**src/rtl/serial_neg_ctrl.sv**
```systemverilog
// serial_neg_ctrl: sequencing controller for a bit-serial two's-complement negator.
// Accepts a WIDTH-bit word, clears the serial unit, streams the word LSB-first,
// collects the returned serial bits and presents the parallel result.
// Ports:
//   clk, rst_n           clock, asynchronous active-low reset
//   in_valid/in_ready    operand handshake, in_data operand
//   out_valid/out_ready  result handshake, out_data result, out_ovf not-representable flag
//   ser_i, ser_r         serial data and synchronous clear driven into the negator
//   ser_y                serial result bit returned by the negator
module serial_neg_ctrl #(
    parameter int unsigned WIDTH   = 8,
    parameter int unsigned OUT_LAT = 0
) (
    input  logic             clk,
    input  logic             rst_n,
    input  logic             in_valid,
    output logic             in_ready,
    input  logic [WIDTH-1:0] in_data,
    output logic             out_valid,
    input  logic             out_ready,
    output logic [WIDTH-1:0] out_data,
    output logic             out_ovf,
    output logic             ser_i,
    output logic             ser_r,
    input  logic             ser_y
);

    localparam int unsigned CNT_W = $clog2(WIDTH);
    localparam bit          REG_OUT = (OUT_LAT != 32'd0);

    localparam logic [1:0] IDLE  = 2'd0;
    localparam logic [1:0] SHIFT = 2'd1;
    localparam logic [1:0] DRAIN = 2'd2;
    localparam logic [1:0] DONE  = 2'd3;

    localparam logic [CNT_W-1:0] CNT_LAST = CNT_W'(WIDTH - 1);
    localparam logic [WIDTH-1:0] MIN_NEG  = {1'b1, {(WIDTH-1){1'b0}}};

    logic [1:0]       state, state_nx;
    logic [WIDTH-1:0] shreg, shreg_nx;
    logic [WIDTH-1:0] osr, osr_nx;
    logic [CNT_W-1:0] cnt, cnt_nx;
    logic             ovf_nx;
    logic             in_ready_nx, out_valid_nx, ser_i_nx, ser_r_nx;
    logic             cap_en;

    assign out_data = osr;

    // With a registered unit the first SHIFT edge sees the cleared output, not bit 0.
    assign cap_en = !REG_OUT || (cnt != '0);

    // Next-state, datapath and next-output decode
    always_comb begin
        state_nx = state;
        shreg_nx = shreg;
        osr_nx   = osr;
        cnt_nx   = cnt;
        ovf_nx   = out_ovf;
        case (state)
            IDLE: begin
                if (in_valid) begin
                    state_nx = SHIFT;
                    shreg_nx = in_data;
                    cnt_nx   = '0;
                    ovf_nx   = (in_data == MIN_NEG);
                end
            end
            SHIFT: begin
                shreg_nx = shreg >> 1;
                if (cap_en) begin
                    osr_nx = {ser_y, osr[WIDTH-1:1]};
                end
                if (cnt == CNT_LAST) begin
                    cnt_nx   = '0;
                    state_nx = REG_OUT ? DRAIN : DONE;
                end else begin
                    cnt_nx = cnt + CNT_W'(1);
                end
            end
            DRAIN: begin
                osr_nx   = {ser_y, osr[WIDTH-1:1]};
                state_nx = DONE;
            end
            DONE: begin
                if (out_ready) begin
                    state_nx = IDLE;
                end
            end
            default: state_nx = IDLE;
        endcase

        // Outputs are registered from the next state so they change with the state itself
        in_ready_nx  = (state_nx == IDLE);
        out_valid_nx = (state_nx == DONE);
        ser_r_nx     = (state_nx == IDLE) || (state_nx == DONE);
        ser_i_nx     = (state_nx == SHIFT) && shreg_nx[0];
    end

    // State and output registers
    always_ff @(posedge clk or negedge rst_n) begin
        if (!rst_n) begin
            state     <= IDLE;
            shreg     <= '0;
            osr       <= '0;
            cnt       <= '0;
            out_ovf   <= 1'b0;
            in_ready  <= 1'b1;
            out_valid <= 1'b0;
            ser_r     <= 1'b1;
            ser_i     <= 1'b0;
        end else begin
            state     <= state_nx;
            shreg     <= shreg_nx;
            osr       <= osr_nx;
            cnt       <= cnt_nx;
            out_ovf   <= ovf_nx;
            in_ready  <= in_ready_nx;
            out_valid <= out_valid_nx;
            ser_r     <= ser_r_nx;
            ser_i     <= ser_i_nx;
        end
    end

endmodule
```
**config.mk**
```make
export PLATFORM = ihp-sg13g2
export DESIGN_NAME = serial_neg_ctrl
export DESIGN_NICKNAME = d
export VERILOG_FILES = /design/src/rtl/serial_neg_ctrl.sv
export SDC_FILE = /design/constraint.sdc
export NUM_CORES = 1
export LEC_CHECK = 0
export BUFFER_PORTS_ARGS = -buffer_cell sg13g2_buf_1
export CAP_MARGIN = 20
export CORE_UTILIZATION = 45
export CTS_CLUSTER_DIAMETER = 150
export DETAILED_ROUTE_END_ITERATION = 10
export PLACE_DENSITY = 0.68
export SLEW_MARGIN = 20
export SYNTH_ARGS = -nofsm -noshare
export SYNTH_HDL_FRONTEND = slang
export SYNTH_SLANG_ARGS = --single-unit
```
**constraint.sdc**
```tcl
create_clock -name clk -period 1.3 [get_ports clk]
set_clock_uncertainty 0.05 [all_clocks]
set_input_delay 0.065 -clock clk [delete_from_list [all_inputs] [get_ports clk]]
set_output_delay 0.065 -clock clk [all_outputs]
set_load 0.1 [all_outputs]
```
==> metrics.log, run 1 <==
[metrics] pins over their fanout limit: 0
[metrics] Die Area: 10100 µm²
[metrics] total overflow reported by the global router: 0
[metrics] vias per std cell: 6.10
[metrics] CTS tree: done
[metrics] Metal2 wire length: ~1600 µm
[metrics] post-synthesis register bit count: 24
[metrics] # H-tree levels: 2
[metrics] standby leakage power: approximately 120 nW
[metrics] final hold slack: a little under 0.02 ns
[metrics] WL final: 3270 µm
[metrics] 1st-pass router iterations: 5
[metrics] biggest fanout along the worst timing path: 8
[metrics] critical path startpoint category: flip-flop
[metrics] count of pins on the block boundary: 26
[metrics] pin count of the biggest net entering global routing: 9
[metrics] number of core rows: 16
[metrics] most common library cell in the layout ignoring fill and taps: sg13g2_buf_1
[metrics] routability congestion estimate from global placement: ~0.53
[metrics] portion of the post-synthesis area used by sequential elements: around 61%
[metrics] Hold Path Class: input port to flip-flop
[metrics] horizontal die dimension: ~100 µm
[metrics] syn nets: around 110
[metrics] DR iter-0 viols: 22
[metrics] status: finished, final reports clean
[metrics] worst-margin pin slew: roughly 0.43 ns
[metrics] Nets: 144
[metrics] Syn-to-layout area delta: 14.8%
[metrics] die extent in y: 100 µm
[metrics] wire length of the first global-routing pass: roughly 5300 µm
[metrics] synth warn: 1
[metrics] clock-pin slew on the worst setup and hold paths: 0.08 ns
[metrics] CP Capture Type: flip-flop
[metrics] power per cell area: 1450 nW/µm²
[metrics] DPL Wire Length: 2590 µm
[metrics] number of clock sinks: 24
[metrics] final cycle utilization of the critical path: 81.5%
[metrics] setup fix buffers added after clock tree synthesis: 0
[metrics] final hold violation count: 0
[metrics] final-report max-slew violation count: 0
[metrics] register-to-register path setup slack: between 0.2 and 0.25 ns
[metrics] antenna viol nets, final: 0
[metrics] mean cell area of the mapped netlist: 20.7 µm²
[metrics] via count of the first global-routing pass: about 880
[metrics] worst supply voltage drop on vdd: between 7000 and 8000 µV
[metrics] area taken by flip-flops and latches: around 1200 µm²
[metrics] total of endpoints with negative setup slack in the final report: 0
[metrics] Setup TNS: 0 ns
[metrics] global router's overall resource usage: under 10%
[metrics] placeable core region: just under 4000 µm²
[metrics] worst slew slack as a fraction of its limit: about 83%
[metrics] number of fill cells: 222
[metrics] unique cell type count in the Yosys netlist: 21
[metrics] count of buffers inserted at the top-level ports: 25
[metrics] detailed-routed wire length on Metal4: approximately 96 µm
[metrics] timing-limited maximum frequency: between 900 and 1000 MHz
[metrics] clock buffers created by TritonCTS: 5
[metrics] overall power consumption: approximately 3.2 mW
[metrics] critical path class: flip-flop to flip-flop
[metrics] launch instance of the worst register-to-register path: state[0]
[metrics] count of inserted tapcells: 0
[metrics] smallest setup slack after layout: roughly 0.24 ns
[metrics] CTS hold repair buffers: 0
[metrics] launch instance of the worst min-delay path: in_data[7]
[metrics] number of standard cells after synthesis: 93
[metrics] Max Root-Sink Buffers: 2
[metrics] DRC violation count after routing: 0
[metrics] number of gates resized after CTS: 0
[metrics] Routed WL per cell: 24.8 µm
[metrics] Post-Syn Area: between 1500 and 2000 µm²
[metrics] setup repair after global routing missed its margin: false
[metrics] fraction of layout cells with a size suffix above 1: ~5.3%
[metrics] Metal3 wire length: ~1600 µm
[metrics] max-capacitance violation count: 0
[metrics] DR vias: 805
[metrics] critical path launch point: state[0]
[metrics] ant diodes: 0
[metrics] Tmin final: 1.06 ns
[metrics] worst slack after detailed placement: 0.286 ns
[metrics] cell chosen for the clock root: sg13g2_buf_2
[metrics] commonest cells after routing, fill and taps aside: 37 x sg13g2_buf_1, 23 x sg13g2_dfrbpq_1, 15 x sg13g2_a22oi_1, 13 x sg13g2_o21ai_1, 11 x sg13g2_mux2_1
[metrics] data required time at the worst endpoint: roughly 1.3 ns
[metrics] endpoint arrival time on the critical path: 1.09 ns
[metrics] initial standard-cell utilization of the core: 49.2%
[metrics] antenna violations before repair: 0
[metrics] Clk Latency, worst-skew pair: 0.20 ns
[metrics] area of combinational cells with multiple inputs: between 600 and 700 µm²
==> sequential cells by signal, indices dropped and copies added, names as in the netlist <==
name / flops
ser_i: 1
out_data: 8
cnt: 3
shreg: 7
ser_r: 1
state: 1
out_valid: 1
in_ready: 1
out_ovf: 1
==> stage by stage <==
step	utilization, %	cell area [µm²]	cells
6_report	56.5	2210	132
5_1_grt	56.5	2210	132
4_1_cts	56.1	2200	131
3_5_place_dp	54.4	2130	123
2_1_floorplan	-	1930	93
3_3_place_gp	54.4	2130	123
==> layer usage <==
metal | global-route usage (%) | part of all wire, % | up-vias
Metal3 | 8.59 | 48 | 25
Metal2 | 11.6 | 49 | 345
Metal5 | 0 | 0.15 | -
Metal1 | - | - | 433
Metal4 | 0 | 2.9 | 2
==> final timing paths <==
path,to,cells after the start
worst max-delay path,out_data[2],2
worst min-delay path,shreg[7],3
worst max register to register,out_data[2],2
worst min register to register,shreg[7],2
max in group asynchronous,ser_r,2
min in group asynchronous,shreg[3],1
==> final cells by class <==
| cell class | count | share of cell area (%) |
|---|---|---|
| Sequential cell | 24 | 53.2 |
| Inverter | 6 | 1.48 |
| Multi-Input combinational cell | 59 | 30.4 |
| Clock buffer | 8 | 3.03 |
| Timing Repair Buffer | 35 | 11.9 |
==> worst max-delay path, cell delays in order (launching register included) <==
cell and delay [ns]:
sg13g2_dfrbpq_1 0.26, sg13g2_xnor2_1 0.38, sg13g2_mux2_1 0.24
==> logic make-up after synthesis <==
logic type             share of synthesized area, %
buffers and inverters                          4.14
AO/OA/AOI/OAI                                  15.0
flip-flops                                     61.0
multiplexers                                   10.4
XOR/XNOR                                      0.753
AND/OR/NAND/NOR                                8.75
==> synth_stat cells (all sizes together) <==
| master | n | area share (%) |
|---|---|---|
| inv | 6 | 1.7 |
| nor3 | 2 | 0.94 |
| nand2b | 2 | 0.94 |
| dfrbpq | 24 | 61 |
| xnor2 | 1 | 0.75 |
| nor2 | 3 | 1.1 |
| a22oi | 15 | 8.4 |
| or2 | 1 | 0.47 |
| nor2b | 3 | 1.6 |
| or4 | 1 | 0.75 |
| nand2 | 3 | 1.1 |
| buf | 4 | 2.4 |
| o21ai | 13 | 6.1 |
| mux2 | 11 | 10 |
| and2 | 1 | 0.47 |
| nor4 | 1 | 0.56 |
| a21oi | 1 | 0.47 |
| and4 | 1 | 0.75 |
==> power breakdown <==
part | total (mW) | switching (mW) | internal [mW]
clock network | 0.254 | 0.151 | 0.103
registers | 1.60 | 0.141 | 1.45
logic | 1.37 | 0.961 | 0.406
total | 3.22 | 1.25 | 1.96
Power figures use the tool's default switching activity.
==> inputs of run 2 (changes only) <==
- PLACE_DENSITY: 0.68 -> 0.71
- clock period: 1.3 -> 0.9 ns (I/O delays scaled with it)
==> run 2 against run 1 <==
  * Non-clock buffer count up 7
  * Fmax up 23%
  * Critical endpoint is now shreg[1]
  * Largest cell class unchanged
  * Highest routed layer is now Metal4
  * Final cell count up 5.3%
  * Sequential power up 46%
  * Register-to-register slack worse by 0.20 ns
  * First-iteration DRC count rose to 4.7 times the previous value
  * Critical path type unchanged
==> metrics.log, run 2 (synthesis results as in run 1) <==
[metrics] number of core rows: 16 (unchanged)
[metrics] worst-margin pin slew: 0.217 ns (-0.209 ns)
[metrics] Die Area: 10100 µm² (unchanged)
[metrics] smallest setup slack after layout: 0.0394 ns (-0.201 ns)
[metrics] endpoint of the worst-slack reg-to-reg timing path: shreg[1]
[metrics] DRC violation count after routing: 0 (unchanged)
[metrics] routability congestion estimate from global placement: 0.544 (+1.9%)
[metrics] worst slack after detailed placement: 0.0721 ns (-0.214 ns)
[metrics] launch instance of the worst register-to-register path: out_valid
[metrics] CTS tree: done
[metrics] initial standard-cell utilization of the core: 49.2% (unchanged)
[metrics] area taken by flip-flops and latches: 1180 µm² (unchanged)
[metrics] Worst R2R Path Depth: 5 (+3)
[metrics] vias per std cell: 6.11 (+0.15%)
[metrics] number of fill cells: 211 (-5.0%)
[metrics] Largest register FFs: 8 (unchanged)
[metrics] DPL Wire Length: 2480 µm (-4.1%)
[metrics] status: finished, final reports clean
[metrics] DR iter-0 viols: 104 (+370%)
[metrics] busiest grt layer: Metal2
[metrics] area of combinational cells with multiple inputs: 677 µm² (+0.54%)
[metrics] horizontal die dimension: 100 µm (unchanged)
[metrics] WL final: 3390 µm (+3.5%)
[metrics] Nets: 151 (+4.9%)
[metrics] Max Root-Sink Buffers: 2 (unchanged)
[metrics] Crit path largest cell delay: 0.24 ns (-0.14 ns)
[metrics] chain of cells forming the critical path: buf_1, nor2b_2, buf_8, a22oi_1, o21ai_1
[metrics] data required time at the worst endpoint: 0.92 ns (-0.41 ns)
[metrics] pins over their fanout limit: 0 (unchanged)
[metrics] 1st-pass router iterations: 4 (-1)
[metrics] clock-pin slew on the worst setup and hold paths: 0.07 ns (about the same)
[metrics] via count of the first global-routing pass: 834 (-5.1%)
[metrics] pin count of the biggest net entering global routing: 9 (unchanged)
[metrics] biggest fanout along the worst timing path: 8 (unchanged)
[metrics] most common library cell in the layout ignoring fill and taps: sg13g2_dfrbpq_1
[metrics] wire length of the first global-routing pass: 5260 µm (-0.27%)
[metrics] final hold violation count: 0 (unchanged)
[metrics] count of buffers inserted at the top-level ports: 25 (unchanged)
[metrics] endpoint of the worst hold-timing path: shreg[7]
[metrics] global router's overall resource usage: 5.05% (+0.075 points)
[metrics] count of buffer and inverter cells on the critical path: 2 (+2)
[metrics] count of pins on the block boundary: 26 (unchanged)
[metrics] Syn-to-layout area delta: 24.1%
[metrics] die extent in y: 100 µm (unchanged)
[metrics] commonest cells after routing, fill and taps aside: 23 x sg13g2_dfrbpq_1, 20 x sg13g2_buf_2, 20 x sg13g2_buf_1, 15 x sg13g2_a22oi_1, 13 x sg13g2_o21ai_1
[metrics] Clk Latency, worst-skew pair: 0.20 ns (about the same)
[metrics] launch instance of the worst min-delay path: in_data[7]
[metrics] Metal4 track demand over resource: 0% (unchanged)
[metrics] ant diodes: 0 (unchanged)
[metrics] worst slew slack as a fraction of its limit: 91.3% (+8.3 points)
[metrics] power per cell area: 2050 nW/µm² (+41%)
[metrics] antenna viol nets, final: 0 (unchanged)
[metrics] cell family with most CP delay: flip-flops
[metrics] timing-limited maximum frequency: 1160 MHz (+23%)
[metrics] DR vias: 849 (+5.5%)
[metrics] setup repair after global routing missed its margin: true
[metrics] register-to-register path setup slack: 0.04 ns (-0.20 ns)
[metrics] total of endpoints with negative setup slack in the final report: 0 (unchanged)
[metrics] overall power consumption: 4.90 mW (+52%)
[metrics] max-capacitance violation count: 0 (unchanged)
[metrics] Metal2 Use GR: 12.4% (+0.79 points)
[metrics] cell chosen for the clock root: sg13g2_buf_2
[metrics] count of inserted tapcells: 0 (unchanged)
[metrics] placeable core region: 3920 µm² (unchanged)
[metrics] Hold Path Class: input port to flip-flop
[metrics] cell depth of the worst hold path: 3 (unchanged)
[metrics] final-report max-slew violation count: 0 (unchanged)
[metrics] CP Capture Type: flip-flop
[metrics] clock buffers created by TritonCTS: 5 (unchanged)
[metrics] critical path startpoint category: flip-flop
[metrics] Routed WL per cell: 24.4 µm (-1.7%)
[metrics] fraction of layout cells with a size suffix above 1: 20.9% (+16 points)
[metrics] cell with the largest stage delay on the worst path: sg13g2_dfrbpq_2
[metrics] # H-tree levels: 2 (unchanged)
[metrics] number of clock sinks: 24 (unchanged)
[metrics] endpoint arrival time on the critical path: 0.88 ns (-0.21 ns)
[metrics] final cycle utilization of the critical path: 95.6% (+14 points)
[metrics] antenna violations before repair: 0 (unchanged)
[metrics] total overflow reported by the global router: 0 (unchanged)
[metrics] standby leakage power: 109 nW (-5.6%)
[metrics] worst supply voltage drop on vdd: 6610 µV (-9.6%)
[metrics] critical path class: flip-flop to flip-flop
[metrics] Tmin final: 0.861 ns (-0.199 ns)
[metrics] Metal3 Resource Use GR: 8.25% (-0.34 points)
run 2: cell types whose count changed in the layout (fill, tap and decap cells not counted):
cell,previous run,this run
sg13g2_buf_1,37,20
sg13g2_buf_2,5,20
sg13g2_buf_4,0,3
sg13g2_buf_8,0,3
sg13g2_dlygate4sd3_1,1,4
sg13g2_nor2b_1,2,1
sg13g2_nor2b_2,1,2
run 2: what timing repair did:
action / CTS / global route
setup endpoints to repair: 1 / 8
hold buffers: 2 / 2
pin swaps: 0 / 1
setup buffers: 0 / 3
endpoints found under the hold margin: 2 / 2
gates resized for setup: 2 / 4
run 2: worst min-delay path: stages:
cell,delay [ns]
sg13g2_buf_1,0.06
sg13g2_a22oi_1,0.06
sg13g2_o21ai_1,0.06
run 2: worst max path at each step:
stage,from,to,slack [ns],cells after the start
after CTS,out_valid,out_valid,0.005,3
final,out_valid,shreg[1],0.04,5
after global placement,out_valid,shreg[1],0.08,4
after floorplan,out_valid,out_data[1],-0.21,2
after global routing,state[0],cnt[1],-0.02,4
after detailed placement,out_valid,out_data[3],0.07,3
run 2: stage by stage:
step	std cells	utilization, %	TNS, ns	area [µm²]	hold WS (ns)
global route	139	61.1	-0.0612	2390	0.00565
detailed placement	124	56.2	0	2200	0.187
floorplan	93	-	-2.20	1930	0.0920
CTS	134	59.0	0	2310	0.00429
global placement	124	56.2	0	2200	0.187
finish	139	61.1	0	2390	0.0138
run 2: final cells by class:
cell class | count | area share, %
inverters | 6 | 1.36
flip-flops and latches | 24 | 49.2
multi-input cells | 59 | 28.3
clock buffers | 8 | 2.81
repair buffers | 42 | 18.3
run 2: routing by layer:
layer | part of all wire [%] | routed length (µm)
Metal2 | 53 | 1810
Metal3 | 44 | 1500
Metal4 | 2.3 | 78
Metal5 | 0 | 0
run 2: power breakdown:
part           switching [mW]  total (mW)  internal (mW)
Clock                   0.210       0.358          0.148
Combinational            1.41        2.21          0.794
Sequential              0.231        2.33           2.10
Total                    1.85        4.90           3.05
